### src/rtl/dz_pkg.sv
// -----------------------------------------------------------------------------
// dz_pkg
// Shared definitions for the bi-colour dot-matrix scan controller:
//   - colour/blink mode encodings (2-bit mode input)
//   - scan FSM state type (IDLE / SCAN / BLANK)
//   - the 11-stage incubator glyph set (8x8, bit c of a row = column c lit)
//   - dz_glyph_row(): safe glyph lookup, zeros for undefined glyph/row
// -----------------------------------------------------------------------------
package dz_pkg;

    localparam logic [1:0] MODE_GREEN = 2'b00;
    localparam logic [1:0] MODE_RED   = 2'b01;
    localparam logic [1:0] MODE_AMBER = 2'b10;
    localparam logic [1:0] MODE_BLINK = 2'b11;

    typedef enum logic [1:0] {
        IDLE  = 2'd0,
        SCAN  = 2'd1,
        BLANK = 2'd2
    } dz_state_e;

    localparam int DZ_NUM_GLYPHS = 11;
    localparam int DZ_GLYPH_ROWS = 8;
    localparam int DZ_GLYPH_COLS = 8;

    // Stages 0-5: egg growing, 6-7: shell cracking, 8-10: chick hatching.
    localparam logic [7:0] DZ_GLYPHS [DZ_NUM_GLYPHS][DZ_GLYPH_ROWS] = '{
        '{8'h00, 8'h00, 8'h18, 8'h3C, 8'h3C, 8'h18, 8'h00, 8'h00},  // 0 seed
        '{8'h00, 8'h18, 8'h3C, 8'h3C, 8'h3C, 8'h3C, 8'h18, 8'h00},  // 1
        '{8'h00, 8'h3C, 8'h7E, 8'h7E, 8'h7E, 8'h7E, 8'h3C, 8'h00},  // 2
        '{8'h3C, 8'h7E, 8'h7E, 8'hFF, 8'hFF, 8'h7E, 8'h7E, 8'h3C},  // 3
        '{8'h7E, 8'hFF, 8'hFF, 8'hFF, 8'hFF, 8'hFF, 8'hFF, 8'h7E},  // 4
        '{8'hFF, 8'hFF, 8'hFF, 8'hFF, 8'hFF, 8'hFF, 8'hFF, 8'hFF},  // 5 full egg
        '{8'hFF, 8'hFF, 8'hF7, 8'hEB, 8'hDD, 8'hFF, 8'hFF, 8'hFF},  // 6 hairline crack
        '{8'hFF, 8'hDB, 8'hA5, 8'h5A, 8'hFF, 8'hFF, 8'hFF, 8'hFF},  // 7 open crack
        '{8'h3C, 8'h42, 8'hA5, 8'h81, 8'h99, 8'h42, 8'h3C, 8'h00},  // 8 chick head
        '{8'h18, 8'h24, 8'h5A, 8'h42, 8'h7E, 8'h24, 8'h18, 8'h24},  // 9 chick standing
        '{8'h66, 8'h99, 8'h81, 8'hA5, 8'h81, 8'h42, 8'h3C, 8'h18}   // 10 chick wings
    };

    // Returns the column bits of glyph g, row r; all zeros outside the set.
    function automatic logic [7:0] dz_glyph_row(input int unsigned g, input int unsigned r);
        logic [7:0] res;
        logic [3:0] g4;
        logic [2:0] r3;
        res = '0;
        g4  = g[3:0];
        r3  = r[2:0];
        if (g < DZ_NUM_GLYPHS && r < DZ_GLYPH_ROWS) begin
            res = DZ_GLYPHS[g4][r3];
        end
        return res;
    endfunction

endpackage

### src/rtl/dz_pattern_rom.sv
// -----------------------------------------------------------------------------
// dz_pattern_rom
// Combinational glyph lookup: one COLS-bit row of the glyph selected by num_q.
// Columns beyond the 8-wide glyph art read as 0; undefined glyph numbers and
// rows beyond the glyph height give an all-zero row.
// Ports:
//   num_q   in  NUM_W  glyph index
//   row_idx in  ROW_W  matrix row
//   pat     out COLS   column pattern, bit c = column c lit
// -----------------------------------------------------------------------------
module dz_pattern_rom
    import dz_pkg::*;
#(
    parameter int NUM_W = 4,
    parameter int ROW_W = 3,
    parameter int COLS  = 8
) (
    input  logic [NUM_W-1:0] num_q,
    input  logic [ROW_W-1:0] row_idx,
    output logic [COLS-1:0]  pat
);

    logic [7:0] glyph_row;

    always_comb begin
        glyph_row = dz_glyph_row(32'(num_q), 32'(row_idx));
    end

    generate
        for (genvar gi = 0; gi < COLS; gi++) begin : g_col
            if (gi < DZ_GLYPH_COLS) begin : g_art
                assign pat[gi] = glyph_row[gi];
            end else begin : g_pad
                assign pat[gi] = 1'b0;
            end
        end
    endgenerate

endmodule

### src/rtl/dz_scan_ctrl.sv
// -----------------------------------------------------------------------------
// dz_scan_ctrl
// Row-scanning driver for a ROWS x COLS bi-colour (red/green) LED matrix.
// Each row is driven for ROW_CYC cycles, followed by BLANK_CYC cycles with all
// rows off (anti-ghosting). Glyph number, mode (and brightness) are latched
// only when the scan wraps to row 0, so a frame is never torn.
//
// Optional feature macro: DZ_BRIGHTNESS_EN
//   Adds input bright[2:0]; each row slot becomes 8 sub-slots of ROW_CYC cycles
//   and the columns are lit only for the first bright+1 of them.
//
// Ports:
//   clk         in   scan clock
//   rst_n       in   asynchronous active-low reset
//   en          in   display enable (low: blank, return to row 0)
//   num         in   NUM_W glyph/stage number
//   mode        in   2 bits: 00 green, 01 red, 10 amber, 11 green blinking
//   bright      in   3 bits (DZ_BRIGHTNESS_EN only)
//   row         out  ROWS active-low one-hot row select
//   colg        out  COLS green columns, active high
//   colr        out  COLS red columns, active high
//   frame_start out  high during the first cycle of every row-0 scan slot
// -----------------------------------------------------------------------------
module dz_scan_ctrl
    import dz_pkg::*;
#(
    parameter int ROWS      = 8,
    parameter int COLS      = 8,
    parameter int NUM_W     = 4,
    parameter int ROW_CYC   = 1,
    parameter int BLANK_CYC = 1,
    parameter int BLINK_FR  = 50
) (
    input  logic             clk,
    input  logic             rst_n,
    input  logic             en,
    input  logic [NUM_W-1:0] num,
    input  logic [1:0]       mode,
`ifdef DZ_BRIGHTNESS_EN
    input  logic [2:0]       bright,
`endif
    output logic [ROWS-1:0]  row,
    output logic [COLS-1:0]  colg,
    output logic [COLS-1:0]  colr,
    output logic             frame_start
);

`ifdef DZ_BRIGHTNESS_EN
    localparam int SLOT_LEN = ROW_CYC * 8;
`else
    localparam int SLOT_LEN = ROW_CYC;
`endif
    localparam int ROW_W   = $clog2(ROWS);
    localparam int SLOT_W  = (SLOT_LEN > 1)  ? $clog2(SLOT_LEN)  : 1;
    localparam int BLANK_W = (BLANK_CYC > 1) ? $clog2(BLANK_CYC) : 1;
    localparam int FR_W    = (BLINK_FR > 1)  ? $clog2(BLINK_FR)  : 1;

    localparam logic [ROW_W-1:0]   ROW_LAST   = ROW_W'(ROWS - 1);
    localparam logic [SLOT_W-1:0]  SLOT_LAST  = SLOT_W'(SLOT_LEN - 1);
    localparam logic [BLANK_W-1:0] BLANK_LAST = BLANK_W'((BLANK_CYC > 0) ? BLANK_CYC - 1 : 0);
    localparam logic [FR_W-1:0]    FR_LAST    = FR_W'(BLINK_FR - 1);

    // ------------------------------------------------------------------
    // State
    // ------------------------------------------------------------------
    dz_state_e          state_reg;
    logic [ROW_W-1:0]   row_idx_reg;
    logic [SLOT_W-1:0]  slot_cnt_reg;
    logic [BLANK_W-1:0] blank_cnt_reg;
    logic [FR_W-1:0]    frame_cnt_reg;
    logic               blink_on_reg;
    logic [NUM_W-1:0]   num_q_reg;
    logic [1:0]         mode_q_reg;
`ifdef DZ_BRIGHTNESS_EN
    logic [2:0]         bright_q_reg;
    logic [2:0]         bright_next;
`endif

    // ------------------------------------------------------------------
    // Look-ahead: values that will hold after the coming edge. Outputs are
    // registered, so the pattern for the row about to be driven is looked
    // up one cycle early; row select and columns then switch together.
    // ------------------------------------------------------------------
    logic               scan_done;
    logic               blank_done;
    logic               advance;
    logic               wrap;
    logic               start;
    logic               relatch;
    logic               blink_toggle;
    logic [ROW_W-1:0]   row_idx_next;
    logic [SLOT_W-1:0]  slot_next;
    logic [NUM_W-1:0]   num_next;
    logic [1:0]         mode_next;
    logic               blink_next;
    logic [FR_W-1:0]    frame_next;
    logic [ROWS-1:0]    row_drive;
    logic [COLS-1:0]    pat;
    logic [COLS-1:0]    colg_next;
    logic [COLS-1:0]    colr_next;

    always_comb begin
        scan_done    = (state_reg == SCAN)  && (slot_cnt_reg == SLOT_LAST);
        blank_done   = (state_reg == BLANK) && (blank_cnt_reg == BLANK_LAST);
        // Without blanking the end of a SCAN slot moves straight to the next row.
        advance      = blank_done || (scan_done && (BLANK_CYC == 0));
        wrap         = advance && (row_idx_reg == ROW_LAST);
        start        = (state_reg == IDLE) && en;
        relatch      = start || wrap;
        blink_toggle = wrap && (frame_cnt_reg == FR_LAST);

        row_idx_next = row_idx_reg;
        if (relatch) begin
            row_idx_next = '0;
        end else if (advance) begin
            row_idx_next = row_idx_reg + 1'b1;
        end

        slot_next = (relatch || advance) ? '0 : slot_cnt_reg + 1'b1;
        num_next  = relatch ? num  : num_q_reg;
        mode_next = relatch ? mode : mode_q_reg;
`ifdef DZ_BRIGHTNESS_EN
        bright_next = relatch ? bright : bright_q_reg;
`endif
        blink_next = blink_toggle ? ~blink_on_reg : blink_on_reg;

        frame_next = frame_cnt_reg;
        if (wrap) begin
            frame_next = blink_toggle ? '0 : frame_cnt_reg + 1'b1;
        end

        row_drive = ~(ROWS'(1) << row_idx_next);
    end

    dz_pattern_rom #(
        .NUM_W (NUM_W),
        .ROW_W (ROW_W),
        .COLS  (COLS)
    ) u_rom (
        .num_q   (num_next),
        .row_idx (row_idx_next),
        .pat     (pat)
    );

    // Colour gating (and brightness sub-slot gating) of the looked-up row.
    always_comb begin
        colg_next = '0;
        colr_next = '0;
        case (mode_next)
            MODE_GREEN: colg_next = pat;
            MODE_RED:   colr_next = pat;
            MODE_AMBER: begin
                colg_next = pat;
                colr_next = pat;
            end
            MODE_BLINK: colg_next = blink_next ? pat : '0;
            default: begin
                colg_next = '0;
                colr_next = '0;
            end
        endcase
`ifdef DZ_BRIGHTNESS_EN
        // Lit for the first bright+1 sub-slots, dark for the rest of the slot.
        if (int'(slot_next) >= (int'(bright_next) + 1) * ROW_CYC) begin
            colg_next = '0;
            colr_next = '0;
        end
`endif
    end

    // ------------------------------------------------------------------
    // Scan FSM with registered outputs
    // ------------------------------------------------------------------
    always_ff @(posedge clk or negedge rst_n) begin
        if (!rst_n) begin
            state_reg     <= IDLE;
            row_idx_reg   <= '0;
            slot_cnt_reg  <= '0;
            blank_cnt_reg <= '0;
            frame_cnt_reg <= '0;
            blink_on_reg  <= 1'b1;
            num_q_reg     <= '0;
            mode_q_reg    <= '0;
`ifdef DZ_BRIGHTNESS_EN
            bright_q_reg  <= '0;
`endif
            row           <= '1;
            colg          <= '0;
            colr          <= '0;
            frame_start   <= 1'b0;
        end else if (!en) begin
            // Disabled: blank and restart from row 0 with blink phase on.
            state_reg     <= IDLE;
            row_idx_reg   <= '0;
            slot_cnt_reg  <= '0;
            blank_cnt_reg <= '0;
            frame_cnt_reg <= '0;
            blink_on_reg  <= 1'b1;
            row           <= '1;
            colg          <= '0;
            colr          <= '0;
            frame_start   <= 1'b0;
        end else begin
            // Look-ahead values already encode "hold unless relatch/advance".
            row_idx_reg   <= row_idx_next;
            num_q_reg     <= num_next;
            mode_q_reg    <= mode_next;
`ifdef DZ_BRIGHTNESS_EN
            bright_q_reg  <= bright_next;
`endif
            blink_on_reg  <= blink_next;
            frame_cnt_reg <= frame_next;

            case (state_reg)
                IDLE: begin
                    state_reg    <= SCAN;
                    slot_cnt_reg <= '0;
                    row          <= row_drive;
                    colg         <= colg_next;
                    colr         <= colr_next;
                    frame_start  <= 1'b1;
                end
                SCAN: begin
                    if (scan_done && (BLANK_CYC > 0)) begin
                        state_reg     <= BLANK;
                        blank_cnt_reg <= '0;
                        row           <= '1;
                        colg          <= '0;
                        colr          <= '0;
                        frame_start   <= 1'b0;
                    end else begin
                        // Either the same row continues or (no blanking) the
                        // next row starts; slot_next already covers both.
                        state_reg    <= SCAN;
                        slot_cnt_reg <= slot_next;
                        row          <= row_drive;
                        colg         <= colg_next;
                        colr         <= colr_next;
                        frame_start  <= wrap;
                    end
                end
                BLANK: begin
                    if (blank_done) begin
                        state_reg    <= SCAN;
                        slot_cnt_reg <= '0;
                        row          <= row_drive;
                        colg         <= colg_next;
                        colr         <= colr_next;
                        frame_start  <= wrap;
                    end else begin
                        blank_cnt_reg <= blank_cnt_reg + 1'b1;
                        row           <= '1;
                        colg          <= '0;
                        colr          <= '0;
                        frame_start   <= 1'b0;
                    end
                end
                default: begin
                    state_reg   <= IDLE;
                    row         <= '1;
                    colg        <= '0;
                    colr        <= '0;
                    frame_start <= 1'b0;
                end
            endcase
        end
    end

endmodule

### config.mk
export PLATFORM = ihp-sg13g2
export DESIGN_NAME = dz_scan_ctrl
export DESIGN_NICKNAME = d
export VERILOG_FILES = /design/src/rtl/dz_pkg.sv /design/src/rtl/dz_pattern_rom.sv /design/src/rtl/dz_scan_ctrl.sv
export SDC_FILE = /design/constraint.sdc
export NUM_CORES = 1
export LEC_CHECK = 0
export BUFFER_PORTS_ARGS = -buffer_cell sg13g2_buf_4
export CORE_UTILIZATION = 60
export CTS_CLUSTER_DIAMETER = 40
export CTS_CLUSTER_SIZE = 6
export DETAILED_ROUTE_END_ITERATION = 8
export PLACE_DENSITY = 0.93
export REMOVE_ABC_BUFFERS = 1
export SLEW_MARGIN = 20
export SYNTH_ARGS = -nofsm -noshare
export SYNTH_HDL_FRONTEND = slang
export SYNTH_SLANG_ARGS = --single-unit
### constraint.sdc
create_clock -name clk -period 1.8 [get_ports clk]
set_input_delay 0.27 -clock clk [delete_from_list [all_inputs] [get_ports clk]]
set_output_delay 0.27 -clock clk [all_outputs]
set_load 0.1 [all_outputs]
==> reports/qor.yml, run 1 <==
setup_path:
  r2r_cells: 8
  critPathSlowestCell: "or2_2"
  critPathCaptureType: "register"
  startpoint_type: "register"
  critical_path.max_stage_delay_ps: 230
  arrival_ps: 1850
  critical_path.top_delay_family: "simple AND/OR/NAND/NOR gates"
  cp_data_required_time_ps: 1900
  critical_path_cell_count: 8
  worstSetupPathType: "reg -> reg"
  crit_path_cell_trace: "nand3b_1, or2_2, a221oi_1, buf_1, and3_1, nor3_1, a221oi_1, nor3_1"
  critPathBufInv: 1
  worstPathMaxFanout: 7
sta:
  drv_fanout: 0
  setup_slack_ps: 49.9
  finalHoldViolations: 0
  layout_min_cycle_time_ps: 1750
  period_share_pct: 97.2
  drv_slew: 0
  fin_skew_ps: 15.5
  tightestPinTransition_ps: 350
  report.final.setup_viol: 0
  max_freq_mhz: 571
  slew_headroom_pct: 86.1
pwr:
  powerDensity_mw_per_mm2: 387
  vdd_drop_max_uv: 3600
  swShare_pct: 28.4
  p_leak_uw: 0.203
  clkPwrFrac_pct: 16.1
  p_switching_uw: 729
  power.internal_uw: 1840
  power_frac_seq_pct: 55.1
  design_power_total_uw: 2560
  p_comb_share_pct: 28.8
yosys:
  syn_inst: 417
  synth_warnings: 1
  yosysUniqueCellTypes: 33
  synth_seq_cells: 43
  ys_seq_area_share_pct: 35.9
  syn-cell-area_mm2: 0.00586
  syn_avg_cell_area_um2: 14.1
  synthFlopType: "dfrbpq_1"
placement:
  dp_hpwl_mm: 10.2
  dp_slack_ps: -9.69
  place.gp.congestion: 0.557
  port_buffers: 33
route:
  wirelength_mm: 13.0
  antenna_left: 0
  wl_per_cell_um: 26.0
  vias: 3497
  drc: 0
  viasPerCell: 6.99
  dr.pass1.iters: 4
  drtIter0Drc: 303
clock_tree:
  cts_hold_buf: 0
  cts_tree: "built"
  cts_made_buffers: 9
  cts.reportedPaths.clkPinSlew_ps: 60
  htreeDepth: 3
  clk_latency_ps: 240
  numClockSinks: 43
  cts-root-buf: "buf_4"
  clk_path_buf_depth: 2
layout:
  final_net_count: 506
  largest_reg_flops: 8
  num_antenna_cells: 0
  syn_to_final_growth_pct: 12.9
  drive_above_1_share_pct: 14.0
  regMostFlops: "row"
  top_regs: "row: 8 flops, colg: 7 flops, colr: 7 flops"
floorplanning:
  fp.dieW_um: 134
  row_count: 25
  start_util_pct: 63.0
  pin_count: 34
  tap_cells: 0
  core_mm2: 0.00930
  dieArea_mm2: 0.0179
  die_h_um: 134
min_path:
  min_path_type: "in -> async"
global_routing:
  grt_use_total_pct: 9.90
  grt_pass1_wl_mm: 20.1
  antenna_found_initial: 0
  gr-total-overflow: 0
  grt_max_degree: 9
  grt_pass1_vias: 3240
outcome:
  status: "complete, no violations"
run:
  cap_violations: 0
[cell families after synthesis]
logic type             synth area share, %
buffers and inverters                 11.1
flip-flops                            35.9
AO/OA/AOI/OAI                         19.8
AND/OR/NAND/NOR                       28.8
multiplexers                          3.16
XOR/XNOR                              1.24
[placed cells by master (no fill, tap or decap), types with 2 or more instances in the layout]
master / synthesis / layout
nand3b_1: 7 / 7
nor2b_2: 0 / 2
nand2b_1: 9 / 8
or2_1: 7 / 6
and4_1: 3 / 3
xor2_1: 4 / 4
nor3_1: 30 / 29
nand3_1: 13 / 13
o21ai_1: 40 / 40
nor2b_1: 9 / 7
and3_1: 13 / 13
a221oi_1: 22 / 22
dfrbpq_2: 0 / 3
nand2_1: 35 / 34
buf_2: 12 / 15
nor2_2: 2 / 2
nor2_1: 30 / 30
dfrbpq_1: 43 / 40
and2_1: 9 / 9
nor3_2: 2 / 3
buf_4: 3 / 42
a21oi_1: 29 / 29
a21o_1: 11 / 11
buf_1: 19 / 62
or4_1: 2 / 2
inv_1: 28 / 33
nor4_1: 6 / 6
a22oi_1: 7 / 7
mux4_1: 2 / 2
or3_1: 2 / 2
nand4_1: 4 / 4
mux2_1: 6 / 6
[repair_timing]
action                                  CTS  global route
endpoints found under the setup margin    0            14
setup buffers                             0            10
gates resized for setup                   0            18
[area by class of cell]
type                            instances  area [um^2]
Multi-Input combinational cell        305         3130
Clock inverter                          5         27.2
Timing Repair Buffer                  110         1070
Inverter                               28          152
Fill cell                             452         2680
Sequential cell                        43         2110
Clock buffer                            9          131
[power groups by stage]
stage | Sequential [uW] | Combinational, uW | Clock, uW
after floorplan | 1570 | 334 | 0
after global placement | 1430 | 683 | 0
after detailed placement | 1430 | 701 | 0
after CTS | 1410 | 703 | 423
after global routing | 1420 | 787 | 461
final | 1410 | 738 | 413
[path summary, 6_finish.rpt]
kind                                    from       endpoint  slack [ps]
worst max-delay path            state_reg[0]        colr[2]          50
worst min-delay path                   rst_n   num_q_reg[0]         250
worst max register to register  state_reg[0]        colr[2]          50
worst min register to register  slot_cnt_reg   slot_cnt_reg         320
max in group asynchronous              rst_n        colr[6]        1100
min in group clk                     mode[1]  mode_q_reg[1]         250
[layer usage]
layer   up-vias  global-route usage [%]  routed length [um]
Metal5        -                       0                  60
Metal4        8                   0.578                1310
Metal3      227                    15.3                5720
Metal2     1585                    25.0                5930
Metal1     1677                       -                   -
[per-stage QoR]
step | TNS [ps] | hold WS, ps | util, % | std cells | cell area [um^2]
finish | 0 | 245 | 71.2 | 500 | 6620
floorplan | -6630 | 278 | - | 376 | 5360
global route | -86.5 | 215 | 71.2 | 500 | 6620
global placement | 0 | 296 | 68.2 | 476 | 6340
CTS | 0 | 245 | 69.9 | 490 | 6500
detailed placement | -9.69 | 299 | 68.2 | 476 | 6340
[synthesized netlist by cell type (all sizes together) (4+ instances only)]
library cell  instances  area share (%)
o21ai                40             6.2
dfrbpq               43              36
xor2                  4            0.99
nand4                 4            0.74
inv                  28             2.6
a221oi               22             5.4
a22oi                 7             1.3
nand2b                9             1.4
or2                   7             1.1
buf                  41             8.5
nor3                 32             5.2
and3                 13             2.8
a21oi                29             4.5
nand2                35             4.3
nor4                  6             1.1
nand3                13             2.0
nand3b                7             1.5
and2                  9             1.4
mux2                  6             1.9
nor2b                 9             1.4
a21o                 11             2.4
nor2                 32             4.1
Power figures use the tool's default switching activity.
==> run 2: changes to the inputs <==
--- a/config.mk
+++ b/config.mk
@@ -5,8 +5,9 @@
 export SDC_FILE = /design/constraint.sdc
 export NUM_CORES = 1
 export LEC_CHECK = 0
+export ABC_AREA = 1
 export BUFFER_PORTS_ARGS = -buffer_cell sg13g2_buf_4
-export CORE_UTILIZATION = 60
+export CORE_UTILIZATION = 58
 export CTS_CLUSTER_DIAMETER = 40
 export CTS_CLUSTER_SIZE = 6
 export DETAILED_ROUTE_END_ITERATION = 8
==> run 2 against run 1 <==
Compared with the run above: combinational power down 12%; final cell count down 20%; sequential power about the same; global-route usage down 1.9 points; fmax down 2.5%; utilization up 2.8 points; register-to-register slack worse by 40 ps; routed wire length down 30%; cell area down 20%; clock-buffer cell count unchanged; die area down 17%; clock skew down 9.4 ps.
==> reports/qor.yml, run 2 <==
outcome:
  status: "complete, no violations"
floorplanning:
  tap_cells: 0
  die_h_um: 122
  core_mm2: 0.00719
  fp.dieW_um: 122
  row_count: 22
  pin_count: 34
  dieArea_mm2: 0.0149
  start_util_pct: 61.0
layout:
  instances_no_fill: 398
  final_common_cell: "inv_1"
  finalInstanceArea_mm2: 0.00531
  final_cell_mix: "55 x inv_1, 52 x nand2_1, 44 x buf_4"
  num_antenna_cells: 0
  regMostFlops: "row"
  syn_to_final_growth_pct: 21.1
  top_regs: "row: 8 flops, colg: 7 flops, colr: 7 flops"
  final_net_count: 404
  drive_above_1_share_pct: 23.6
  largest_reg_flops: 8
placement:
  dp_hpwl_mm: 6.55
  placed_cells: 367
  dp_slack_ps: 6.63
  dpl_cell_area_mm2: 0.00492
  port_buffers: 33
  place.gp.congestion: 0.477
pwr:
  p_leak_uw: 0.160
  clkPwrFrac_pct: 16.2
  p_switching_uw: 685
  p_comb_share_pct: 26.3
  vdd_drop_max_uv: 3920
  swShare_pct: 27.9
  power_frac_seq_pct: 57.4
  power.internal_uw: 1770
  powerDensity_mw_per_mm2: 463
route:
  drc: 0
  dr.pass1.iters: 5
  wirelength_mm: 9.15
  viasPerCell: 6.22
  antenna_left: 0
  drtIter0Drc: 318
  vias: 2476
  wl_per_cell_um: 23.0
setup_path:
  critical_path.max_stage_delay_ps: 210
  arrival_ps: 1880
  cp_data_required_time_ps: 1890
  crit_path_cell_trace: "inv_4, nor3_2, nand4_1, buf_4, buf_1, nand3_1, nand2_2, buf_2, nor2_2, nand2_2, nand3_1, o21ai_1, o21ai_1, nand3_1, nor3_1"
  worstSetupPathType: "reg -> reg"
  critPathSlowestCell: "dfrbpq_2"
  worstPathMaxFanout: 8
  startpoint_type: "register"
  critPathCaptureType: "register"
  path_common_cell: "nand3_1"
yosys:
  syn-cell-area_mm2: 0.00439
  synth_seq_cells: 43
  yosysMostFrequentCell: "nand2_1"
  yosysUniqueCellTypes: 25
  syn_inst: 323
  synthFlopType: "dfrbpq_1"
  yosys.area.top_type_share_pct: 48.0
  synth_common_cells: "62 x nand2_1, 51 x inv_1, 43 x dfrbpq_1, 35 x nor2_1, 32 x nand3_1"
  synth_area_leaders: "dfrbpq_1 48%, nand2_1 10%, nand3_1 6.6%"
  ys_seq_area_share_pct: 48.0
  syn_avg_cell_area_um2: 13.6
  synth_warnings: 1
  yosysTopAreaCell: "dfrbpq_1"
clock_tree:
  clk_latency_ps: 230
  numClockSinks: 43
  cts_made_buffers: 9
  cts_hold_buf: 0
  cts.reportedPaths.clkPinSlew_ps: 40
  htreeDepth: 3
  cts-root-buf: "buf_4"
  cts_tree: "built"
  clk_path_buf_depth: 2
sta:
  period_share_pct: 99.7
  finalHoldViolations: 0
  setup_tns_ps: 0
  layout_min_cycle_time_ps: 1790
  drv_slew: 0
  max_freq_mhz: 557
  tightestPinTransition_ps: 259
  rsz0062_at_grt: "true"
  fin_skew_ps: 6.04
  drv_fanout: 0
  slew_headroom_pct: 89.7
  whs_ps: 225
  report.final.setup_viol: 0
  setup_slack_ps: 5.20
global_routing:
  grt_pass1_wl_mm: 13.3
  grt_use_total_pct: 8.04
  antenna_found_initial: 0
  gr-total-overflow: 0
  grt_max_degree: 9
  grt_pass1_vias: 2274
min_path:
  min_path_type: "in -> reg"
run:
  cap_violations: 0
## run 2: worst max-delay path: cells and delay by family (launching register included)
family                 cells  cell delay, ps
and+or+nand+nor            9             950
DFF                        1             210
AOI/OAI and AO/OA          2             130
buffers and inverters      4             380
## run 2: final cells by class
class                      instances  area (um^2)
timing repair buffer              70          811
clock inverter                     5         27.2
fill                             286         1870
inverter                          56          319
clock buffer                       9          131
multi-input combinational        215         1910
sequential                        43         2110
## run 2: what timing repair did
action	4_1_cts	5_1_grt
setup endpoints to repair	2	14
resized for setup	1	24
pin swaps	0	10
setup buffers	0	17
## run 2: cells by family (layout without fill, tap and decap cells)
logic type             Yosys count  after routing  synth area share, %
AND/OR/NAND/NOR                174            174                 33.4
buffers and inverters           65            140                 9.72
flip-flops                      43             43                 48.0
AO/OA/AOI/OAI                   40             40                 8.48
XOR/XNOR                         1              1                0.331
## run 2: final timing paths
kind	slack, ps	cells after the start	start	to
setup / recovery	5	15	state_reg[1]	colg[0]
hold reg to reg	290	2	slot_cnt_reg	slot_cnt_reg
min in group asynchronous	380	2	rst_n	colg[0]
setup reg to reg	5	15	state_reg[1]	colg[0]
max in group asynchronous	1010	3	rst_n	colg[2]
hold / removal	230	3	en	frame_cnt_reg[0]
## run 2: metal layers
layer | vias to the layer above | wire length, um | part of all wire (%) | global-route usage (%)
Metal2 | 1070 | 4520 | 49 | 21.9
Metal4 | 9 | 1190 | 13 | 0.707
Metal3 | 195 | 3410 | 37 | 11.0
Metal1 | 1202 | - | - | -
Metal5 | - | 33 | 0.36 | 0
## run 2: power groups by stage
stage          combinational, uW  clock, uW  sequential (uW)
3_5_place_dp                 574          0             1430
2_1_floorplan                275          0             1550
6_report                     648        399             1410
5_1_grt                      702        438             1420
3_3_place_gp                 559          0             1420
4_1_cts                      576        405             1410
## run 2: stage by stage
step	power (uW)	util (%)
2_1_floorplan	1830	-
3_3_place_gp	1980	68.5
3_5_place_dp	2000	68.5
4_1_cts	2390	70.7
5_1_grt	2560	73.9
6_report	2460	73.9
==> run 3: changes to the inputs <==
--- a/config.mk
+++ b/config.mk
@@ -12,6 +12,7 @@
 export CTS_CLUSTER_SIZE = 6
 export DETAILED_ROUTE_END_ITERATION = 8
 export PLACE_DENSITY = 0.93
+export RECOVER_POWER = 25
 export REMOVE_ABC_BUFFERS = 1
 export SLEW_MARGIN = 20
 export SYNTH_ARGS = -nofsm -noshare
==> run 3 against run 2 <==
Compared with the run above: the run now ends with negative setup slack unresolved; final cell count unchanged; sequential power about the same; combinational power about the same; routed wire length up 0.12%; cell area about the same; sequential share of layout area about the same; setup slack worse by 9.9 ps; clock-buffer cell count unchanged; power about the same; non-clock buffer count unchanged; critical path depth unchanged; register-to-register slack about the same; critical path type unchanged; critical endpoint unchanged; highest routed layer unchanged.
==> reports/qor.yml, run 3 (synthesized netlist as in run 2, its figures left out) <==
sta:
  tightestPinTransition_ps: 260
  report.final.setup_viol: 1
  rsz0062_at_grt: "true"
  drv_slew: 0
  setup_slack_ps: -4.75
  finalHoldViolations: 0
  drv_fanout: 0
  period_share_pct: 100
  slew_headroom_pct: 89.6
  fin_skew_ps: 6.07
  max_freq_mhz: 554
  layout_min_cycle_time_ps: 1800
placement:
  dpl_cell_area_mm2: 0.00492
  place.gp.congestion: 0.477
  dp_slack_ps: 6.63
  placed_cells: 367
  dp_hpwl_mm: 6.55
  port_buffers: 33
floorplanning:
  start_util_pct: 61.0
  row_count: 22
  die_h_um: 122
  dieArea_mm2: 0.0149
  tap_cells: 0
  fp.dieW_um: 122
  core_mm2: 0.00719
  pin_count: 34
setup_path:
  reg2reg_from: "state_reg[1]"
  worstSetupPathType: "reg -> reg"
  arrival_ps: 1890
  critPathCaptureType: "register"
  worst_r2r_endpoint: "colg[0]"
  r2r_cells: 15
  crit_path_start: "state_reg[1]"
  crit_path_end: "colg[0]"
  startpoint_type: "register"
  r2r_setup_slack_ps: -5
  cp_data_required_time_ps: 1890
  worstPathMaxFanout: 8
clock_tree:
  cts_made_buffers: 9
  numClockSinks: 43
  clk_latency_ps: 230
  cts-root-buf: "buf_4"
  cts.reportedPaths.clkPinSlew_ps: 40
  htreeDepth: 3
  cts_tree: "built"
  clk_path_buf_depth: 2
  cts_hold_buf: 0
layout:
  final_cell_mix: "55 x inv_1, 52 x nand2_1, 43 x buf_4"
  fillCellCount: 287
  top_regs: "row: 8 flops, colg: 7 flops, colr: 7 flops"
  instances_no_fill: 398
  final_net_count: 404
  largest_reg_flops: 8
  drive_above_1_share_pct: 23.1
  regMostFlops: "row"
  finalInstanceArea_mm2: 0.00531
  syn_to_final_growth_pct: 21.1
  num_antenna_cells: 0
  final_common_cell: "inv_1"
route:
  drtIter0Drc: 320
  dr_wl_metal3_mm: 3.39
  antenna_left: 0
  routed-wl-metal4_mm: 1.16
  wl_per_cell_um: 23.0
  viasPerCell: 6.23
  metal2_length_mm: 4.55
  vias: 2479
  drc: 0
  wirelength_mm: 9.16
  dr.pass1.iters: 4
min_path:
  min_from: "en"
  min_path_type: "in -> reg"
global_routing:
  grt_use_total_pct: 8.04
  grt_pass1_vias: 2274
  antenna_found_initial: 0
  grt_max_degree: 9
  gr-total-overflow: 0
  grt_pass1_wl_mm: 13.3
pwr:
  p_leak_uw: 0.160
  powerDensity_mw_per_mm2: 463
  vdd_drop_max_uv: 3910
outcome:
  violations: "negative setup slack"
  status: "finished, violations left"
run:
  cap_violations: 0
-- run 3: cell count changes in the layout (fill, tap and decap cells not counted), sizes merged --
cell	change
buf	-1
dlygate4sd2	+1
-- run 3: worst min path at each step --
stage	end	slack, ps	cells after the start
4_1_cts	frame_cnt_reg[0]	210	3
3_3_place_gp	slot_cnt_reg	270	2
5_1_grt	frame_cnt_reg[0]	210	3
6_report	frame_cnt_reg[0]	220	3
3_5_place_dp	slot_cnt_reg	280	2
2_1_floorplan	slot_cnt_reg	250	2
-- run 3: layout make-up --
class | instances | area [um^2] | share of cell area [%]
inverter | 56 | 319 | 6.02
clock inverter | 5 | 27.2 | 0.513
multi-input combinational | 215 | 1910 | 36.1
timing repair buffer | 70 | 809 | 15.2
sequential | 43 | 2110 | 39.7
clock buffer | 9 | 131 | 2.46
-- run 3: worst max-delay path, stage by stage (launching register included) --
cell	delay (ps)
dfrbpq_2	210
inv_4	40
nor3_2	130
nand4_1	190
buf_4	150
buf_1	80
nand3_1	50
nand2_2	90
buf_2	110
nor2_2	100
nand2_2	80
nand3_1	50
o21ai_1	60
o21ai_1	70
nand3_1	150
nor3_1	120
-- run 3: report_power, final --
part           switching, uW  total [uW]  internal [uW]
Clock                    207         399            192
Combinational            453         648            194
Sequential              25.4        1410           1390
Total                    686        2460           1770
-- run 3: layer usage --
metal	share of wire [%]	track usage (%)	vias to the layer above
Metal1	-	-	1202
Metal2	50	21.9	1074
Metal3	37	11.0	192
Metal4	13	0.707	11
Metal5	0.49	0	-
-- run 3: timing repair --
| action | in CTS | in global routing |
|---|---|---|
| endpoints found under the setup margin | 2 | 14 |
| setup buffers | 0 | 17 |
| endpoints found under the hold margin | 0 | 0 |
| gates resized for setup | 1 | 24 |
| pin swaps | 0 | 10 |
-- run 3: metrics by stage --
step	power (uW)	util (%)	hold slack (ps)	setup TNS, ps
detailed placement	2000	68.5	276	0
finish	2460	73.9	225	-4.75
global route	2560	73.9	209	-1600
CTS	2390	70.7	212	0
global placement	1980	68.5	265	0
floorplan	1830	-	254	-424
